Note: the PDK is modified. The flow below ran on ASAP7 with modified .lib files, in which the cells' delays, pin capacitances and power were randomly rescaled. The results are therefore not those of the original ASAP7. The other PDK files (.lef, .gds, wire RC) are unchanged.

$ cat src/rtl/regfile_arbiter.sv
// regfile_arbiter: two-port round-robin arbiter owning a DEPTH x WIDTH register file.
//
// After reset an init sequencer zeroes every entry (one per cycle, busy = 1). Afterwards at
// most one read or write is granted per cycle; read data is registered and returned one cycle
// after the grant.
//
// Ports:
//   clk, rst                   clock, asynchronous active-high reset
//   a_req/a_we/a_addr/a_wdata  requester A transaction (held until a_gnt)
//   a_gnt                      A accepted this cycle (combinational)
//   a_rvalid/a_rdata           registered read response for A
//   b_*                        same set for requester B
//   busy                       high while the init sequencer runs
//
// Optional feature macro: REGFILE_ARBITER_FORMAL_EN compiles in embedded immediate
// assert/assume/cover statements; behaviour is identical either way.

module regfile_arbiter #(
    parameter int unsigned DEPTH = 8,
    parameter int unsigned WIDTH = 8,
    parameter int unsigned AW    = $clog2(DEPTH)
) (
    input  logic             clk,
    input  logic             rst,
    input  logic             a_req,
    input  logic             a_we,
    input  logic [AW-1:0]    a_addr,
    input  logic [WIDTH-1:0] a_wdata,
    output logic             a_gnt,
    output logic             a_rvalid,
    output logic [WIDTH-1:0] a_rdata,
    input  logic             b_req,
    input  logic             b_we,
    input  logic [AW-1:0]    b_addr,
    input  logic [WIDTH-1:0] b_wdata,
    output logic             b_gnt,
    output logic             b_rvalid,
    output logic [WIDTH-1:0] b_rdata,
    output logic             busy
);

    typedef enum logic [0:0] {StInit, StRun} state_e;

    localparam logic [AW-1:0] LastIdx = AW'(DEPTH - 1);

    state_e           state_q, state_d;
    logic [AW-1:0]    init_cnt_q, init_cnt_d;
    logic             prio_q, prio_d;  // 0 = A preferred, 1 = B preferred
    logic [WIDTH-1:0] regs_q [DEPTH];
    logic             a_rvalid_q, b_rvalid_q;
    logic [WIDTH-1:0] a_rdata_q, b_rdata_q;

    always_comb begin
        state_d    = state_q;
        init_cnt_d = init_cnt_q;
        prio_d     = prio_q;
        a_gnt      = 1'b0;
        b_gnt      = 1'b0;
        busy       = 1'b0;
        case (state_q)
            StInit: begin
                busy       = 1'b1;
                init_cnt_d = init_cnt_q + 1'b1;
                if (init_cnt_q == LastIdx) begin
                    state_d = StRun;
                end
            end
            StRun: begin
                if (a_req && b_req) begin
                    a_gnt = ~prio_q;
                    b_gnt = prio_q;
                end else begin
                    a_gnt = a_req;
                    b_gnt = b_req;
                end
                // Priority passes to whichever requester was not just served.
                if (a_gnt) begin
                    prio_d = 1'b1;
                end else if (b_gnt) begin
                    prio_d = 1'b0;
                end
            end
            default: state_d = StInit;
        endcase
    end

    always_ff @(posedge clk or posedge rst) begin
        if (rst) begin
            state_q    <= StInit;
            init_cnt_q <= '0;
            prio_q     <= 1'b0;
            a_rvalid_q <= 1'b0;
            b_rvalid_q <= 1'b0;
            a_rdata_q  <= '0;
            b_rdata_q  <= '0;
        end else begin
            state_q    <= state_d;
            init_cnt_q <= init_cnt_d;
            prio_q     <= prio_d;
            a_rvalid_q <= a_gnt && !a_we;
            b_rvalid_q <= b_gnt && !b_we;
            if (a_gnt && !a_we) begin
                a_rdata_q <= regs_q[a_addr];
            end
            if (b_gnt && !b_we) begin
                b_rdata_q <= regs_q[b_addr];
            end
        end
    end

    // Storage has no reset; its contents are defined by the init sequencer instead.
    always_ff @(posedge clk) begin
        if (state_q == StInit) begin
            regs_q[init_cnt_q] <= '0;
        end else if (a_gnt && a_we) begin
            regs_q[a_addr] <= a_wdata;
        end else if (b_gnt && b_we) begin
            regs_q[b_addr] <= b_wdata;
        end
    end

    assign a_rvalid = a_rvalid_q;
    assign b_rvalid = b_rvalid_q;
    assign a_rdata  = a_rdata_q;
    assign b_rdata  = b_rdata_q;

`ifdef REGFILE_ARBITER_FORMAL_EN
    logic             f_past_valid;
    logic             f_a_wait, f_b_wait, f_contend;
    logic             f_a_we, f_b_we;
    logic [AW-1:0]    f_a_addr, f_b_addr, f_wr_addr;
    logic [WIDTH-1:0] f_a_wdata, f_b_wdata, f_a_past, f_b_past;
    logic             f_wr_valid;

    always_ff @(posedge clk or posedge rst) begin
        if (rst) begin
            f_past_valid <= 1'b0;
            f_a_wait     <= 1'b0;
            f_b_wait     <= 1'b0;
            f_contend    <= 1'b0;
            f_wr_valid   <= 1'b0;
        end else begin
            f_past_valid <= 1'b1;
            f_a_wait     <= a_req && !a_gnt && (state_q == StRun);
            f_b_wait     <= b_req && !b_gnt && (state_q == StRun);
            f_contend    <= a_req && b_req && (state_q == StRun);
            f_wr_valid   <= (a_gnt && a_we) || (b_gnt && b_we);
        end
    end

    // Snapshot of storage at the addressed entry, compared against the next-cycle read data.
    always_ff @(posedge clk) begin
        f_a_past  <= regs_q[a_addr];
        f_b_past  <= regs_q[b_addr];
        f_a_we    <= a_we;
        f_b_we    <= b_we;
        f_a_addr  <= a_addr;
        f_b_addr  <= b_addr;
        f_a_wdata <= a_wdata;
        f_b_wdata <= b_wdata;
        f_wr_addr <= a_gnt ? a_addr : b_addr;
    end

    always_comb begin
        assert (!(a_gnt && b_gnt));
        assert (!(busy && (a_gnt || b_gnt)));
        if (f_past_valid && a_rvalid) assert (a_rdata == f_a_past);
        if (f_past_valid && b_rvalid) assert (b_rdata == f_b_past);
        if (f_a_wait && (state_q == StRun)) assert (a_gnt);
        if (f_b_wait && (state_q == StRun)) assert (b_gnt);
        if (f_a_wait) assume (a_req && a_we == f_a_we && a_addr == f_a_addr
                              && a_wdata == f_a_wdata);
        if (f_b_wait) assume (b_req && b_we == f_b_we && b_addr == f_b_addr
                              && b_wdata == f_b_wdata);
        cover (f_contend && a_req && b_req && (a_gnt || b_gnt));
        cover (f_wr_valid && ((a_gnt && !a_we && a_addr == f_wr_addr)
                              || (b_gnt && !b_we && b_addr == f_wr_addr)));
    end
`endif

endmodule

$ cat config.mk
export PLATFORM = asap7
export DESIGN_NAME = regfile_arbiter
export DESIGN_NICKNAME = d
export VERILOG_FILES = /design/src/rtl/regfile_arbiter.sv
export SDC_FILE = /design/constraint.sdc
export NUM_CORES = 1
export LEC_CHECK = 0
export ABC_AREA = 1
export BUFFER_PORTS_ARGS = -buffer_cell BUFx2_ASAP7_75t_R
export CORE_MARGIN = 1
export CORE_UTILIZATION = 60
export CORNER = TC
export DETAILED_ROUTE_END_ITERATION = 8
export PLACE_DENSITY = 0.8
export SYNTH_ARGS = -nofsm -noshare
export SYNTH_HDL_FRONTEND = slang
export SYNTH_SLANG_ARGS = --single-unit
export TC_NLDM_LIB_FILES = /design/modified/asap7sc7p5t_AO_RVT_TT_nldm_211120.lib /design/modified/asap7sc7p5t_INVBUF_RVT_TT_nldm_220122.lib /design/modified/asap7sc7p5t_OA_RVT_TT_nldm_211120.lib /design/modified/asap7sc7p5t_SIMPLE_RVT_TT_nldm_211120.lib /design/modified/asap7sc7p5t_SEQ_RVT_TT_nldm_220123.lib
$ cat constraint.sdc
# times in ps, capacitances in fF
create_clock -name clk -period 243 [get_ports clk]
set_clock_uncertainty 5 [all_clocks]
set_input_delay 36.45 -clock clk [delete_from_list [all_inputs] [get_ports clk]]
set_output_delay 36.45 -clock clk [all_outputs]
set_load 10 [all_outputs]
$ cat asap7_excerpts/config.mk
# Excerpt of asap7/config.mk
# A value set with ?= is a default, which the design's own settings replace.
export DONT_USE_CELLS          = *x1p*_ASAP7* *xp*_ASAP7*
export DONT_USE_CELLS          += SDF* ICG*
export IO_PLACER_H             ?= M4
export IO_PLACER_V             ?= M5
export PLACE_DENSITY ?= 0.60
export MIN_ROUTING_LAYER       ?= M2
export MIN_CLK_ROUTING_LAYER   ?= M4
export MAX_ROUTING_LAYER       ?= M7
$ cat asap7_excerpts/tech.lef
# Excerpt of asap7/lef/asap7_tech_1x_201209.lef
LAYER M1
  TYPE ROUTING ;
  DIRECTION VERTICAL ;
  PITCH 0.036 ;
  WIDTH 0.018 ;
END M1
LAYER M2
  TYPE ROUTING ;
  DIRECTION HORIZONTAL ;
  WIDTH 0.018 ;
  PITCH 0.045 0.036 ;
END M2
LAYER M3
  TYPE ROUTING ;
  DIRECTION VERTICAL ;
  PITCH 0.036 ;
  WIDTH 0.018 ;
END M3
LAYER M4
  TYPE ROUTING ;
  DIRECTION HORIZONTAL ;
  PITCH 0.048 ;
  WIDTH 0.024 ;
END M4
LAYER M5
  TYPE ROUTING ;
  DIRECTION VERTICAL ;
  PITCH 0.048 ;
  WIDTH 0.024 ;
END M5
LAYER M6
  TYPE ROUTING ;
  DIRECTION HORIZONTAL ;
  PITCH 0.064 ;
  WIDTH 0.032 ;
END M6
LAYER M7
  TYPE ROUTING ;
  DIRECTION VERTICAL ;
  PITCH 0.064 ;
  WIDTH 0.032 ;
  TYPE ROUTING ;
  DIRECTION VERTICAL ;
END M7
# Excerpt of asap7/lef/asap7sc7p5t_28_R_1x_220121a.lef
SITE asap7sc7p5t
  CLASS CORE ;
  SIZE 0.054 BY 0.270 ;
END asap7sc7p5t
$ cat asap7_excerpts/setRC.tcl
# Excerpt of asap7/setRC.tcl
# Resistance in kohm and capacitance in fF, per um of wire. Final timing uses extracted values instead.
set_layer_rc -layer M2 -resistance 4.62311E-02 -capacitance 1.84542E-01
set_layer_rc -layer M3 -resistance 3.63251E-02 -capacitance 1.53955E-01
set_layer_rc -layer M4 -resistance 2.03083E-02 -capacitance 1.89434E-01
set_layer_rc -layer M5 -resistance 1.93005E-02 -capacitance 1.71593E-01
set_layer_rc -layer M6 -resistance 1.18619E-02 -capacitance 1.76146E-01
set_layer_rc -layer M7 -resistance 1.25311E-02 -capacitance 1.47030E-01
set_wire_rc -signal -resistance 3.23151E-02 -capacitance 1.73323E-01
set_wire_rc -clock -resistance 5.13971E-02 -capacitance 1.44549E-01
$ cat asap7_excerpts/modified/cells.lib
/* Modified .lib (not the original ASAP7 values) */
/* Excerpt of the modified library that the flow read. Cells: for some kinds of gate, the type with
   the most instances after synthesis (run 1). Some cells of the worst setup path after layout (run
   1) are included. Some of that path's arcs have their delay table, with only the index points near
   the path's slews and loads. The other tables are samples, cut to their first index points. All
   files have the units and conditions of the first. Other cells, attributes and tables are omitted.
   */
/* /design/modified/asap7sc7p5t_AO_RVT_TT_nldm_211120.lib (modified) */
library (asap7sc7p5t_AO_RVT_TT_nldm_211120) {
  delay_model : table_lookup;
  capacitive_load_unit (1,ff);
  leakage_power_unit : "1pW";
  time_unit : "1ps";
  voltage_unit : "1V";
  nom_voltage : 0.7;
  lu_table_template (delay_template_7x7_x1) {
    variable_1 : input_net_transition;
    variable_2 : total_output_net_capacitance;
  }
  cell (AO21x1_ASAP7_75t_R) {
    area : 0.08748;
    leakage_power () {
      value : 75.2265;
    }
    pin (Y) {
      direction : output;
      function : "(A1 * A2) + (B)";
      timing () {
        related_pin : "A1";
        timing_sense : positive_unate;
        timing_type : combinational;
        cell_rise (delay_template_7x7_x1) {
          index_1 ("5, 10, 20");
          index_2 ("0.72, 1.44");
          values ( \
            "12.7897, 15.2999", \
            "13.6395, 16.1486", \
            "15.2005, 17.7123" \
          );
        }
      }
    }
    pin (A1) {
      direction : input;
      capacitance : 0.428139;
      rise_capacitance : 0.428139;
      fall_capacitance : 0.421559;
    }
    pin (A2) {
      direction : input;
      capacitance : 0.438915;
      rise_capacitance : 0.438915;
      fall_capacitance : 0.4386;
    }
    pin (B) {
      direction : input;
      capacitance : 0.439467;
      rise_capacitance : 0.434673;
      fall_capacitance : 0.439467;
    }
  }
}
/* /design/modified/asap7sc7p5t_INVBUF_RVT_TT_nldm_220122.lib (modified) */
library (asap7sc7p5t_INVBUF_RVT_TT_nldm_211120) {
  lu_table_template (delay_template_7x7_x1) {
    variable_1 : input_net_transition;
    variable_2 : total_output_net_capacitance;
  }
  cell (BUFx2_ASAP7_75t_R) {
    area : 0.0729;
    leakage_power () {
      value : 76.3986;
    }
    pin (Y) {
      direction : output;
      function : "A";
      timing () {
        related_pin : "A";
        timing_sense : positive_unate;
        timing_type : combinational;
        cell_rise (delay_template_7x7_x1) {
          index_1 ("5, 10, 20");
          index_2 ("5.76, 11.52");
          values ( \
            "23.8874, 34.3061", \
            "25.5428, 35.8996", \
            "28.3816, 38.7359" \
          );
        }
      }
    }
    pin (A) {
      direction : input;
      capacitance : 0.390024;
      rise_capacitance : 0.390024;
      fall_capacitance : 0.389988;
    }
  }
  cell (INVx1_ASAP7_75t_R) {
    area : 0.04374;
    leakage_power () {
      value : 20.4635;
    }
    pin (Y) {
      direction : output;
      function : "!A";
    }
    pin (A) {
      direction : input;
      capacitance : 0.42775;
      rise_capacitance : 0.42775;
      fall_capacitance : 0.427556;
    }
  }
  cell (INVx3_ASAP7_75t_R) {
    area : 0.0729;
    pin (Y) {
      direction : output;
      function : "!A";
      timing () {
        related_pin : "A";
        timing_sense : negative_unate;
        timing_type : combinational;
        cell_rise (delay_template_7x7_x1) {
          index_1 ("10, 20, 40, 80");
          index_2 ("2.88, 5.76");
          values ( \
            "4.93624, 6.93124", \
            "6.55886, 8.88727", \
            "8.8829, 12.0663", \
            "12.0103, 16.3851" \
          );
        }
      }
    }
    pin (A) {
      direction : input;
      capacitance : 1.21913;
      rise_capacitance : 1.21836;
      fall_capacitance : 1.21913;
    }
  }
}
/* /design/modified/asap7sc7p5t_OA_RVT_TT_nldm_211120.lib (modified) */
library (asap7sc7p5t_OA_RVT_TT_nldm_211120) {
  lu_table_template (delay_template_7x7_x1) {
    variable_1 : input_net_transition;
    variable_2 : total_output_net_capacitance;
  }
  power_lut_template (power_template_7x7_x1) {
    variable_1 : input_transition_time;
    variable_2 : total_output_net_capacitance;
  }
  cell (OAI21x1_ASAP7_75t_R) {
    area : 0.11664;
    leakage_power () {
      value : 65.84;
    }
    pin (Y) {
      direction : output;
      function : "(!A1 * !A2) + (!B)";
      timing () {
        related_pin : "A1";
        timing_sense : negative_unate;
        timing_type : combinational;
        cell_rise (delay_template_7x7_x1) {
          index_1 ("5, 10, 20");
          index_2 ("0.72, 1.44, 2.88");
          values ( \
            "8.16196, 10.4133, 14.8814", \
            "9.36039, 11.6343, 16.1306", \
            "11.8462, 14.2382, 18.7501" \
          );
        }
      }
      internal_power () {
        related_pin : "B";
        when : "(!A1 * A2)";
        rise_power (power_template_7x7_x1) {
          index_1 ("5, 10");
          index_2 ("0.72, 1.44");
          values ( \
            "0.448821, 0.453642", \
            "0.435748, 0.444478" \
          );
        }
      }
    }
    pin (A1) {
      direction : input;
      capacitance : 0.88992;
      rise_capacitance : 0.88992;
      fall_capacitance : 0.87764;
    }
    pin (A2) {
      direction : input;
      capacitance : 0.761998;
      rise_capacitance : 0.761998;
      fall_capacitance : 0.761938;
    }
    pin (B) {
      direction : input;
      capacitance : 1.00055;
      rise_capacitance : 0.99884;
      fall_capacitance : 1.00055;
    }
  }
}
/* /design/modified/asap7sc7p5t_SIMPLE_RVT_TT_nldm_211120.lib (modified) */
library (asap7sc7p5t_SIMPLE_RVT_TT_nldm_211120) {
  lu_table_template (delay_template_7x7_x1) {
    variable_1 : input_net_transition;
    variable_2 : total_output_net_capacitance;
  }
  power_lut_template (power_template_7x7_x1) {
    variable_1 : input_transition_time;
    variable_2 : total_output_net_capacitance;
  }
  cell (AND2x2_ASAP7_75t_R) {
    area : 0.08748;
    leakage_power () {
      value : 115.335;
    }
    pin (Y) {
      direction : output;
      function : "(A * B)";
      timing () {
        related_pin : "B";
        timing_sense : positive_unate;
        timing_type : combinational;
        cell_rise (delay_template_7x7_x1) {
          index_1 ("5, 10");
          index_2 ("1.44, 2.88");
          values ( \
            "11.6324, 13.7998", \
            "12.6252, 14.7884" \
          );
        }
      }
    }
    pin (A) {
      direction : input;
      capacitance : 0.333495;
      rise_capacitance : 0.333495;
      fall_capacitance : 0.324371;
    }
    pin (B) {
      direction : input;
      capacitance : 0.363162;
      rise_capacitance : 0.362957;
      fall_capacitance : 0.363162;
    }
  }
  cell (NAND2x1_ASAP7_75t_R) {
    area : 0.08748;
    pin (Y) {
      direction : output;
      function : "(!A) + (!B)";
      timing () {
        related_pin : "B";
        timing_sense : negative_unate;
        timing_type : combinational;
        cell_fall (delay_template_7x7_x1) {
          index_1 ("10, 20, 40");
          index_2 ("0.72, 1.44, 2.88, 5.76");
          values ( \
            "5.29342, 6.67842, 9.36942, 14.7546", \
            "6.64027, 8.52072, 11.5347, 16.8906", \
            "8.38741, 10.9845, 15.0586, 21.2906" \
          );
        }
      }
    }
    pin (A) {
      direction : input;
      capacitance : 0.782245;
      rise_capacitance : 0.782245;
      fall_capacitance : 0.753637;
    }
    pin (B) {
      direction : input;
      capacitance : 0.782361;
      rise_capacitance : 0.781186;
      fall_capacitance : 0.782361;
    }
  }
  cell (NAND3x1_ASAP7_75t_R) {
    area : 0.16038;
    leakage_power () {
      value : 77.2108;
    }
    pin (Y) {
      direction : output;
      function : "(!A) + (!B) + (!C)";
      internal_power () {
        related_pin : "C";
        rise_power (power_template_7x7_x1) {
          index_1 ("5, 10, 20");
          index_2 ("0.72, 1.44, 2.88");
          values ( \
            "0.462711, 0.462666, 0.462239", \
            "0.453959, 0.456142, 0.457023", \
            "0.449064, 0.446896, 0.449779" \
          );
        }
      }
    }
    pin (A) {
      direction : input;
      capacitance : 1.02193;
      rise_capacitance : 1.02107;
      fall_capacitance : 1.02193;
    }
    pin (B) {
      direction : input;
      capacitance : 0.995661;
      rise_capacitance : 0.995661;
      fall_capacitance : 0.953664;
    }
    pin (C) {
      direction : input;
      capacitance : 0.95432;
      rise_capacitance : 0.95432;
      fall_capacitance : 0.908358;
    }
  }
  cell (NOR2x1_ASAP7_75t_R) {
    area : 0.08748;
    leakage_power () {
      value : 36.1076;
    }
    pin (Y) {
      direction : output;
      function : "(!A * !B)";
      timing () {
        related_pin : "A";
        timing_sense : negative_unate;
        timing_type : combinational;
        cell_rise (delay_template_7x7_x1) {
          index_1 ("5, 10, 20");
          index_2 ("0.72, 1.44");
          values ( \
            "8.07165, 10.5117", \
            "9.37932, 11.8386", \
            "11.4555, 14.1921" \
          );
        }
      }
    }
    pin (A) {
      direction : input;
      capacitance : 0.761034;
      rise_capacitance : 0.732445;
      fall_capacitance : 0.761034;
    }
    pin (B) {
      direction : input;
      capacitance : 0.773057;
      rise_capacitance : 0.773057;
      fall_capacitance : 0.77118;
    }
  }
  cell (OR2x2_ASAP7_75t_R) {
    area : 0.08748;
    leakage_power () {
      value : 67.5837;
    }
    pin (Y) {
      direction : output;
      function : "(A) + (B)";
      timing () {
        related_pin : "A";
        timing_sense : positive_unate;
        timing_type : combinational;
        cell_rise (delay_template_7x7_x1) {
          index_1 ("5, 10, 20");
          index_2 ("1.44, 2.88, 5.76");
          values ( \
            "13.0831, 15.4687, 19.7362", \
            "14.3305, 16.7274, 20.9969", \
            "16.7117, 19.0776, 23.3453" \
          );
        }
      }
    }
    pin (A) {
      direction : input;
      capacitance : 0.445911;
      rise_capacitance : 0.436003;
      fall_capacitance : 0.445911;
    }
    pin (B) {
      direction : input;
      capacitance : 0.458272;
      rise_capacitance : 0.458272;
      fall_capacitance : 0.457212;
    }
  }
  cell (TIEHIx1_ASAP7_75t_R) {
    area : 0.04374;
    leakage_power () {
      value : 0.552405;
    }
    pin (H) {
      direction : output;
      function : "1";
    }
  }
  cell (XOR2x2_ASAP7_75t_R) {
    area : 0.16038;
    leakage_power () {
      value : 126.826;
    }
    pin (Y) {
      direction : output;
      function : "(A * !B) + (!A * B)";
      timing () {
        related_pin : "A";
        timing_sense : positive_unate;
        timing_type : combinational;
        when : "!B";
        cell_rise (delay_template_7x7_x1) {
          index_1 ("5, 10");
          index_2 ("1.44, 2.88");
          values ( \
            "17.246, 20.1708", \
            "18.1491, 21.072" \
          );
        }
      }
    }
    pin (A) {
      direction : input;
      capacitance : 0.681419;
      rise_capacitance : 0.620969;
      fall_capacitance : 0.681419;
    }
    pin (B) {
      direction : input;
      capacitance : 0.719303;
      rise_capacitance : 0.719303;
      fall_capacitance : 0.713609;
    }
  }
}
/* /design/modified/asap7sc7p5t_SEQ_RVT_TT_nldm_220123.lib (modified) */
library (asap7sc7p5t_SEQ_RVT_TT_nldm_220123) {
  lu_table_template (delay_template_7x7) {
    variable_1 : input_net_transition;
    variable_2 : total_output_net_capacitance;
  }
  power_lut_template (passive_power_template_7x1) {
    variable_1 : input_transition_time;
  }
  cell (DFFASRHQNx1_ASAP7_75t_R) {
    area : 0.37908;
    pin (QN) {
      direction : output;
      function : "IQN";
      timing () {
        related_pin : "CLK";
        timing_sense : non_unate;
        timing_type : rising_edge;
        cell_fall (delay_template_7x7) {
          index_1 ("5, 10, 20, 40");
          index_2 ("0.72, 1.44, 2.88, 5.76");
          values ( \
            "45.5152, 50.5757, 58.478, 70.1614", \
            "47.0042, 52.0764, 59.9825, 71.6658", \
            "49.9251, 54.9987, 62.9064, 74.5918", \
            "54.8476, 59.9273, 67.8373, 79.5262" \
          );
        }
      }
    }
    pin (CLK) {
      direction : input;
      capacitance : 0.310142;
      rise_capacitance : 0.310142;
      fall_capacitance : 0.308934;
    }
    pin (D) {
      direction : input;
      capacitance : 0.376325;
      rise_capacitance : 0.376325;
      fall_capacitance : 0.374366;
    }
    pin (RESETN) {
      direction : input;
      capacitance : 0.495659;
      rise_capacitance : 0.495659;
      fall_capacitance : 0.494007;
    }
    pin (SETN) {
      direction : input;
      capacitance : 0.723232;
      rise_capacitance : 0.721751;
      fall_capacitance : 0.723232;
    }
    ff (IQN,IQNN) {
      clear : "!SETN";
      clocked_on : "CLK";
      next_state : "!D";
      preset : "!RESETN";
    }
  }
  cell (DFFHQNx1_ASAP7_75t_R) {
    area : 0.2916;
    leakage_power () {
      value : 140.14;
    }
    pin (QN) {
      direction : output;
      function : "IQN";
    }
    pin (CLK) {
      direction : input;
      capacitance : 0.318073;
      rise_capacitance : 0.317893;
      fall_capacitance : 0.318073;
      internal_power () {
        when : "(!D * !QN)";
        fall_power (passive_power_template_7x1) {
          index_1 ("5, 10");
          values ( \
            "0.476285, 0.473436" \
          );
        }
      }
    }
    pin (D) {
      direction : input;
      capacitance : 0.374411;
      rise_capacitance : 0.374411;
      fall_capacitance : 0.372323;
    }
    ff (IQN,IQNN) {
      clocked_on : "CLK";
      next_state : "!D";
    }
  }
}
The following results are with the modified .lib, not the original.
-- The excerpt's cells in the synthesized netlist (run 1)
- instances and area (cell ; number ; area (um^2)):
    AO21x1 ; 110 ; 9.623
    INVx1 ; 103 ; 4.505
    OAI21x1 ; 93 ; 10.848
    NAND3x1 ; 68 ; 10.906
    DFFHQNx1 ; 64 ; 18.662
    NAND2x1 ; 57 ; 4.986
    BUFx2 ; 33 ; 2.406
    DFFASRHQNx1 ; 23 ; 8.719
    AND2x2 ; 11 ; 0.962
    INVx3 ; 6 ; 0.437
    NOR2x1 ; 3 ; 0.262
    XOR2x2 ; 2 ; 0.321
    OR2x2 ; 1 ; 0.087
    TIEHIx1 ; 1 ; 0.044
    types not in the excerpt (13) ; 130 ; 17.365
    all cells ; 705 ; 90.134

-- Cell delays on the worst setup path of the routed design (run 1)
Loads are pin plus wire capacitance. Wire resistance can move a delay away from a plain table lookup.
- path type: register to output
- clock arrival at the launching flip-flop: 53.4 ps
- arc by arc (cell ; arc ; transitions ; input wire delay (ps) ; input transition (ps) ; load capacitance (fF) ; cell delay (ps)):
    DFFASRHQNx1 ; CLK -> QN ; rise -> fall ; 0.0 ; 19.8 ; 2.64 ; 61.4
    INVx3 ; A -> Y ; fall -> rise ; 0.3 ; 32.2 ; 5.42 ; 10.2
    NAND2x1 ; B -> Y ; rise -> fall ; 0.5 ; 13.0 ; 1.51 ; 7.3
    INVx2 ; A -> Y ; fall -> rise ; 0.1 ; 9.0 ; 2.58 ; 5.2
    AND2x2 ; B -> Y ; rise -> rise ; 0.1 ; 7.2 ; 1.41 ; 12.0
    BUFx2 ; A -> Y ; rise -> rise ; 0.1 ; 7.0 ; 10.22 ; 32.0
- data arrival time: 183.6 ps
- data required time: 201.6 ps
- slack: 17.9 ps

The following results are with the modified .lib, not the original.
==> summary.md, run 1 <==
| Metric | Value |
|---|---|
| Status | finished, final reports clean |
| Die Wd | between 10 and 15 um |
| IO Pins | 49 |
| Via count | roughly 6000 |
| Crit share post-route | 92.6% |
| Cells after synthesis | ~700 |
| Critical R2R Launch | state_q |
| Most frequent cell after synthesis | AO21x1 |
| Sw Ratio | 37.0% |
| Synthesized area | about 90 sq um |
| WL/cell | 2.05 um |
| Chip height | 14.3 um |
| Standard-cell rows | between 40 and 50 |
| Crit-path cells | INVx3 > NAND2x1 > INVx2 > AND2x2 > BUFx2 |
| 1st-iter DRT viols | 190 |
| Core area | 148 sq um |
| Pleak | 42.6 nW |
| Top delay family on crit path | flip-flops |
| Pins Over Slew Limit | 0 |
| Power per Cell Area | between 10000 and 15000 nW/um^2 |
| CTS Sinks | 87 |
| DRT Pass-1 Iters | 3 |
| IO Port Bufs | 48 |
| Share of layout cells above drive strength 1 | 22.9% |
| Worst VDD drop | about 3.7 mV |
| Area of the multi-input gates | about 52 sq um |
| Detail Route M3 WL | 867 um |
| Clock buffer depth | 2 |
| GP Congestion | between 0.5 and 0.6 |
| Max-slew headroom | 67.2% |
| CTS Root Cell | BUFx4 |
| RSZ-0062 raised after global routing | no |
| Async S/R FF share, synth | 26.4% |
| Fin util | 64.3% |
| CP startpoint | state_q |
| Diode count | 0 |
| Non-Filler Instances | 846 |
| Worst R2R End | regs_q[3][1] |
| Startpoint Class | flop |
| Slew @ Worst Pin | 105 ps |
| Post-synth cell types | 27 |
| Primary FF master, synth | DFFHQNx1 |
| DP Worst Slack | 27.1 ps |
| R2R cell count | 11 |
| GRT Util Overall | roughly 11% |
| Dominant cells by area after synthesis | DFFHQNx1 (21%), NAND3x1 (12%), OAI21x1 (12%) |
| Post-synth top area cell | DFFHQNx1 |
| Clock transition at path regs | approximately 20 ps |
| Vias per cell | 7.10 |
| Post_cts resized | 0 |
| M2 WL | 725 um |
| Clock Latency Late Sink | 55 ps |
| Worst EP arrival | ~180 ps |
| Ys Warns | 1 |
| Nets@finish | 779 |
| Crit path max fanout | 6 |
| Starting Density | 60.8% |
| Clock network fraction of total power | a little under a quarter |
| Worst Path Required | between 200 and 250 ps |
| Dpl cells | 828 |
| Gr ovfl total | 0 |
| HPWL Detailed | roughly 1300 um |
| Pint | 0.716 mW |
| Final WS setup | around 18 ps |
| TritonCTS buffer count | 9 |
| Synth cell count leaders | AO21x1 (110), INVx1 (103), OAI21x1 (93) |
| CTS tree | done |
| Final antenna-violating net count | 0 |
| CTS H-tree lvls | 3 |
| Endpoints failing hold | 0 |
| Overall Power | 1.14 mW |
| Die area | 203 sq um |
| Area share of the largest cell type after synthesis | 20.7% |
| Area of placed instances | roughly 93 sq um |
| FILL cells | 758 |
| Vias in the first global route | around 5600 |
| Residual DRC | 0 |
| Sequential cell area fraction in the yosys report | 30.4% |
| Total routed wirelength | 1740 um |
| Max cap viols | 0 |
| Layout area overhead | 5.73% |
| Fin area | 95.3 sq um |
| Min Tclk post-route | 225 ps |
| FF+latch area | roughly 27 sq um |
| # setup viols final | 0 |
| Flops & latches, synth | 87 |
| Slowest stage delay, CP | 61 ps |
| Slowest CP cell | DFFASRHQNx1 |
| R2r setup slk | about 19 ps |
| Worst hold path type | in -> async |
| Fin Setup TNS | 0 ps |
| Syn_area_per_cell | 0.128 sq um |
| Crit end category | primary output |
| Pin count of the biggest net entering global routing | 33 |
| First-pass GRT wire length | between 2000 and 3000 um |
| WS Path Type | reg -> out |
| Wire length on M4 | 121 um |
| Switching pwr | 0.421 mW |
| Max frequency | 4440 MHz |
| CP Buf/Inv Count | 3 |
| Flop pwr share | about two fifths |
| WHS | 2.96 ps |
| Comb pwr share | around 36% |
[worst max path at each step]
stage / endpoint / cells after the start
after floorplan: regs_q[1][0] / 12
after global placement: regs_q[5][7] / 11
after detailed placement: regs_q[4][7] / 11
after CTS: b_gnt / 5
after global routing: b_gnt / 5
final: b_gnt / 5
[per-layer routing]
| metal | share of wire (%) | vias to the layer above | GRT usage (%) |
|---|---|---|---|
| M7 | 0 | - | 0 |
| M6 | 0 | 0 | 0 |
| M5 | 1.4 | 0 | 2.33 |
| M4 | 7.0 | 20 | 1.89 |
| M3 | 50 | 306 | 21.2 |
| M2 | 42 | 3325 | 26.6 |
| M1 | - | 2357 | - |
[cells in the final DEF, fill, tap and decap left out]
master       count
AND2x2          11
AO21x1         110
AO22x1           8
AOI21x1         30
BUFx10           2
BUFx2           50
BUFx3           14
BUFx4            9
BUFx6f           3
DFFASRHQNx1     23
DFFHQNx1        64
INVx1          103
INVx2            3
INVx3            7
INVx4            3
INVx5            1
INVx6            1
NAND2x1         57
NAND2x2         41
NAND3x1         68
NAND3x2          4
NOR2x1           3
OA21x2          20
OAI21x1         93
OR2x2            1
OR3x1            1
TIEHIx1         23
XNOR2x2          1
XOR2x2           2
[sequential cells by signal (all words and copies together), names as in the netlist]
signal and cells:
a_rdata 8, a_rvalid 1, b_rdata 8, b_rvalid 1, init_cnt_q 3, prio_q 1
regs_q 64, state_q 1
[final cells by class]
cell class,instances,area share (%)
Tie cell,23,1.06
Multi-Input combinational cell,450,54.5
Tap cell,90,2.75
Clock inverter,5,0.490
Clock buffer,11,1.39
Inverter,113,5.46
Timing Repair Buffer,67,5.57
Sequential cell,87,28.7
[worst reg2reg max path, stage delays in order (launching register included)]
cell,delay (ps)
DFFASRHQNx1,60
INVx3,9
NAND2x1,9
INVx2,5
NAND3x2,17
NOR2x1,19
INVx1,7
OAI21x1,13
NAND2x2,27
INVx3,24
NAND3x1,21
NAND2x2,6
[power groups by stage]
stage / clock (mW) / sequential, mW / combinational, mW
6_report: 0.258 / 0.469 / 0.409
5_1_grt: 0.273 / 0.472 / 0.428
3_3_place_gp: 0 / 0.478 / 0.401
2_1_floorplan: 0 / 0.466 / 0.373
4_1_cts: 0.260 / 0.467 / 0.409
3_5_place_dp: 0 / 0.480 / 0.408
[timing repair]
item                      in CTS  in global routing
hold buffers                   2                  0
hold endpoints to repair      24                  0
setup buffers                  0                  0
[cells by family (layout without fill, tap and decap cells)]
family          Yosys count  in the layout  share of synthesized area, %
other cells               1             23                        0.0485
buf+inv                 167            196                          11.9
xor+xnor                  3              3                         0.534
simple gates            186            186                          27.1
compound gates          261            261                          30.0
flops                    87             87                          30.4
Note: power is estimated with default switching activity, not from simulation.
==> run 2: changes to the inputs <==
ABC_AREA = unset   (was 1)
PLACE_DENSITY = 0.81   (was 0.8)
The following results are with the modified .lib, not the original.
==> summary.md, run 2 <==
| Metric | Value |
|---|---|
| Pin count of the biggest net entering global routing | 52 (was 33) |
| Max-slew headroom | 70.5% (was 67.2%) |
| Layout area overhead | 9.73% (was 5.73%) |
| Vias per cell | 8.21 (was 7.10) |
| Post-synth cell types | 29 (was 27) |
| Post-synth top area cell | DFFHQNx1 (unchanged) |
| Core area | 120 sq um (was 148 sq um) |
| Min Tclk post-route | 239 ps (was 225 ps) |
| WL/cell | 2.36 um (was 2.05 um) |
| Most frequent cell after synthesis | NAND2x1 (was AO21x1) |
| Area of the multi-input gates | 39.8 sq um (was 52.0 sq um) |
| Endpoints failing hold | 0 (unchanged) |
| Via count | 6007 (was 6008) |
| CTS tree | done (unchanged) |
| Cells after synthesis | 588 (was 705) |
| Clock Latency Late Sink | 54 ps (was 55 ps) |
| Largest family of logic cells by synthesized area | simple AND/OR/NAND/NOR gates (was compound AO/OA/AOI/OAI gates) |
| Largest register FFs | 64 (unchanged) |
| Primary FF master, synth | DFFHQNx1 (unchanged) |
| Worst hold path type | in -> async (unchanged) |
| Power per Cell Area | 18300 nW/um^2 (was 11900 nW/um^2) |
| Status | finished, final reports clean (unchanged) |
| Standard-cell rows | 40 (was 45) |
| Area share of the largest cell type after synthesis | 25.1% (was 20.7%) |
| Post-synthesis simple-gate area fraction | 27.1% (about the same) |
| HPWL Detailed | 1270 um (was 1340 um) |
| Slowest stage delay, CP | 57 ps (was 61 ps) |
| IO Pins | 49 (unchanged) |
| DRT Pass-1 Iters | 4 (was 3) |
| Max cap viols | 0 (unchanged) |
| Slew @ Worst Pin | 94.3 ps (was 105 ps) |
| Synth cell count leaders | NAND2x1 (69), OA211x2 (65), DFFHQNx1 (64) (was AO21x1 (110), INVx1 (103), OAI21x1 (93)) |
| First-pass GRT wire length | 2660 um (was 2840 um) |
| Dpl cells | 709 (was 828) |
| Switching pwr | 0.486 mW (was 0.421 mW) |
| Ys Warns | 1 (unchanged) |
| FILL cells | 647 (was 758) |
| Pleak | 35.3 nW (was 42.6 nW) |
| Highest-count cells in the layout ignoring fill and taps | NAND2x1 (69), OA211x2 (65), DFFHQNx1 (64), INVx1 (60), BUFx2 (53) (was AO21x1 (110), INVx1 (103), OAI21x1 (93), NAND3x1 (68), DFFHQNx1 (64)) |
| Die Wd | 13.1 um (was 14.3 um) |
| 1st-iter DRT viols | 181 (was 190) |
| WS Path Type | reg -> reg (was reg -> out) |
| Chip height | 13.1 um (was 14.3 um) |
| Total routed wirelength | 1730 um (was 1740 um) |
| Max frequency | 4180 MHz (was 4440 MHz) |
| IO Port Bufs | 48 (unchanged) |
| Pins Over Slew Limit | 0 (unchanged) |
| Startpoint Class | flop (unchanged) |
| Syn_area_per_cell | 0.126 sq um (was 0.128 sq um) |
| Clock buffer depth | 2 (unchanged) |
| Worst EP arrival | 285 ps (was 184 ps) |
| Vias in the first global route | 5100 (was 5610) |
| Most common cell after layout, fill and taps aside | NAND2x1 (was AO21x1) |
| CTS Sinks | 87 (unchanged) |
| Crit path max fanout | 16 (was 6) |
| Flops & latches, synth | 87 (unchanged) |
| Share of layout cells above drive strength 1 | 32.7% (was 22.9%) |
| Post-synthesis adder-cell area fraction | 0% (unchanged) |
| Synthesized area | 74.3 sq um (was 90.1 sq um) |
| FF+latch area | 27.4 sq um (unchanged) |
| GRT Util Overall | 11.8% (was 10.7%) |
| Final antenna-violating net count | 0 (unchanged) |
| Flop pwr share | 42.7% (was 41.3%) |
| Slowest CP cell | DFFASRHQNx1 (unchanged) |
| Non-Filler Instances | 732 (was 846) |
| Comb pwr share | 40.4% (was 36.0%) |
| Async S/R FF share, synth | 26.4% (unchanged) |
| Clock transition at path regs | 19 ps (was 20 ps) |
| Sw Ratio | 32.6% (was 37.0%) |
| Pint | 1.00 mW (was 0.716 mW) |
| Crit end category | flop (was primary output) |
| Detail Route M3 WL | 822 um (was 867 um) |
| Xor and xnor area share after synthesis | 0.648% (was 0.534%) |
| CTS H-tree lvls | 3 (unchanged) |
| Starting Density | 62.1% (was 60.8%) |
| Dominant cells by area after synthesis | DFFHQNx1 (25%), DFFASRHQNx1 (12%), OA211x2 (10%) (was DFFHQNx1 (21%), NAND3x1 (12%), OAI21x1 (12%)) |
| M2 WL | 607 um (was 725 um) |
| Gr ovfl total | 0 (unchanged) |
| Final WS setup | 3.79 ps (was 17.9 ps) |
| CTS Root Cell | BUFx4 (unchanged) |
| Diode count | 0 (unchanged) |
| Worst Path Required | 288 ps (was 202 ps) |
| Die area | 172 sq um (was 203 sq um) |
| # setup viols final | 0 (unchanged) |
| Crit share post-route | 98.4% (was 92.6%) |
| Crit-path cells | NAND2x1 > AND4x1 > BUFx4f > OAI21x1 > BUFx3 > OR4x1 > OA21x2 (was INVx3 > NAND2x1 > INVx2 > AND2x2 > BUFx2) |
| Worst VDD drop | 9.04 mV (was 3.70 mV) |
| Wire length on M4 | 260 um (was 121 um) |
| Post-synthesis compound-gate area fraction | 25.6% (was 30.0%) |
| TritonCTS buffer count | 9 (unchanged) |
| Sequential cell area fraction in the yosys report | 36.9% (was 30.4%) |
| DP Worst Slack | 6.67 ps (was 27.1 ps) |
| Clock network fraction of total power | 16.9% (was 22.7%) |
| GP Congestion | 0.586 (was 0.585) |
| Nets@finish | 675 (was 779) |
| Fin Setup TNS | 0 ps (unchanged) |
| Residual DRC | 0 (unchanged) |
| Register name with the most flops | regs_q (unchanged) |
==> run 2: final timing paths <==
check,start,to,slack [ps],cells past startpoint
setup / recovery,prio_q,regs_q[4][0],4,7
hold / removal,rst,prio_q,3,3
setup reg to reg,prio_q,regs_q[4][0],4,7
hold reg to reg,regs_q[7][4],regs_q[7][4],42,1
max in group asynchronous,rst,b_rdata[3],211,3
min in group clk,b_req,prio_q,13,4
==> run 2: critical path: cells and delay by family (launching register included) <==
| family | cells | cell delay (ps) |
|---|---|---|
| simple gates | 3 | 73 |
| buf+inv | 2 | 60 |
| flops | 1 | 57 |
| compound gates | 2 | 37 |
==> run 2: logic make-up after synthesis <==
group / count (synthesis)
AOI/OAI and AO/OA: 167
other: 1
DFF: 87
xor gates and xnor gates: 3
buffers and inverters: 114
and+or+nand+nor: 216
==> run 2: metrics by stage <==
stage	instance area [sq um]	utilization, %	power (mW)	hold slack (ps)
2_1_floorplan	75.7	-	1.15	29.4
3_5_place_dp	78.8	66.0	1.23	41.9
4_1_cts	80.8	67.6	1.48	3.84
5_1_grt	81.5	68.2	1.53	4.65
3_3_place_gp	78.8	66.0	1.22	41.3
6_report	81.5	68.2	1.49	3.11
==> run 2: routing by layer <==
| metal | global-route usage [%] | part of all wire (%) | up-vias |
|---|---|---|---|
| M1 | - | - | 2206 |
| M2 | 29.1 | 35 | 3213 |
| M3 | 23.1 | 48 | 536 |
| M4 | 2.92 | 15 | 50 |
| M5 | 2.63 | 2.0 | 2 |
| M6 | 0 | 0 | 0 |
| M7 | 0 | 0 | - |
==> run 2: repair_timing <==
item | 4_1_cts | 5_1_grt
hold buffers | 3 | 0
pin swaps | 0 | 2
gates resized for setup | 4 | 11
setup buffers | 0 | 3
gates cloned | 0 | 1
setup endpoints to repair | 1 | 59
hold endpoints to repair | 24 | 0
==> run 2: power by group through the flow <==
stage | sequential [mW] | combinational [mW] | clock, mW
2_1_floorplan | 0.634 | 0.514 | 0
3_3_place_gp | 0.645 | 0.577 | 0
3_5_place_dp | 0.648 | 0.586 | 0
4_1_cts | 0.636 | 0.591 | 0.251
5_1_grt | 0.645 | 0.625 | 0.263
6_report | 0.636 | 0.601 | 0.252
==> run 2: cell type report <==
cell class              count  area share (%)
clock buffers              14            1.86
tie cells                  23            1.23
well taps                  80            2.86
flip-flops and latches     87            33.6
multi-input cells         387            48.9
inverters                  61            3.31
clock inverters             2           0.197
repair buffers             78            8.08
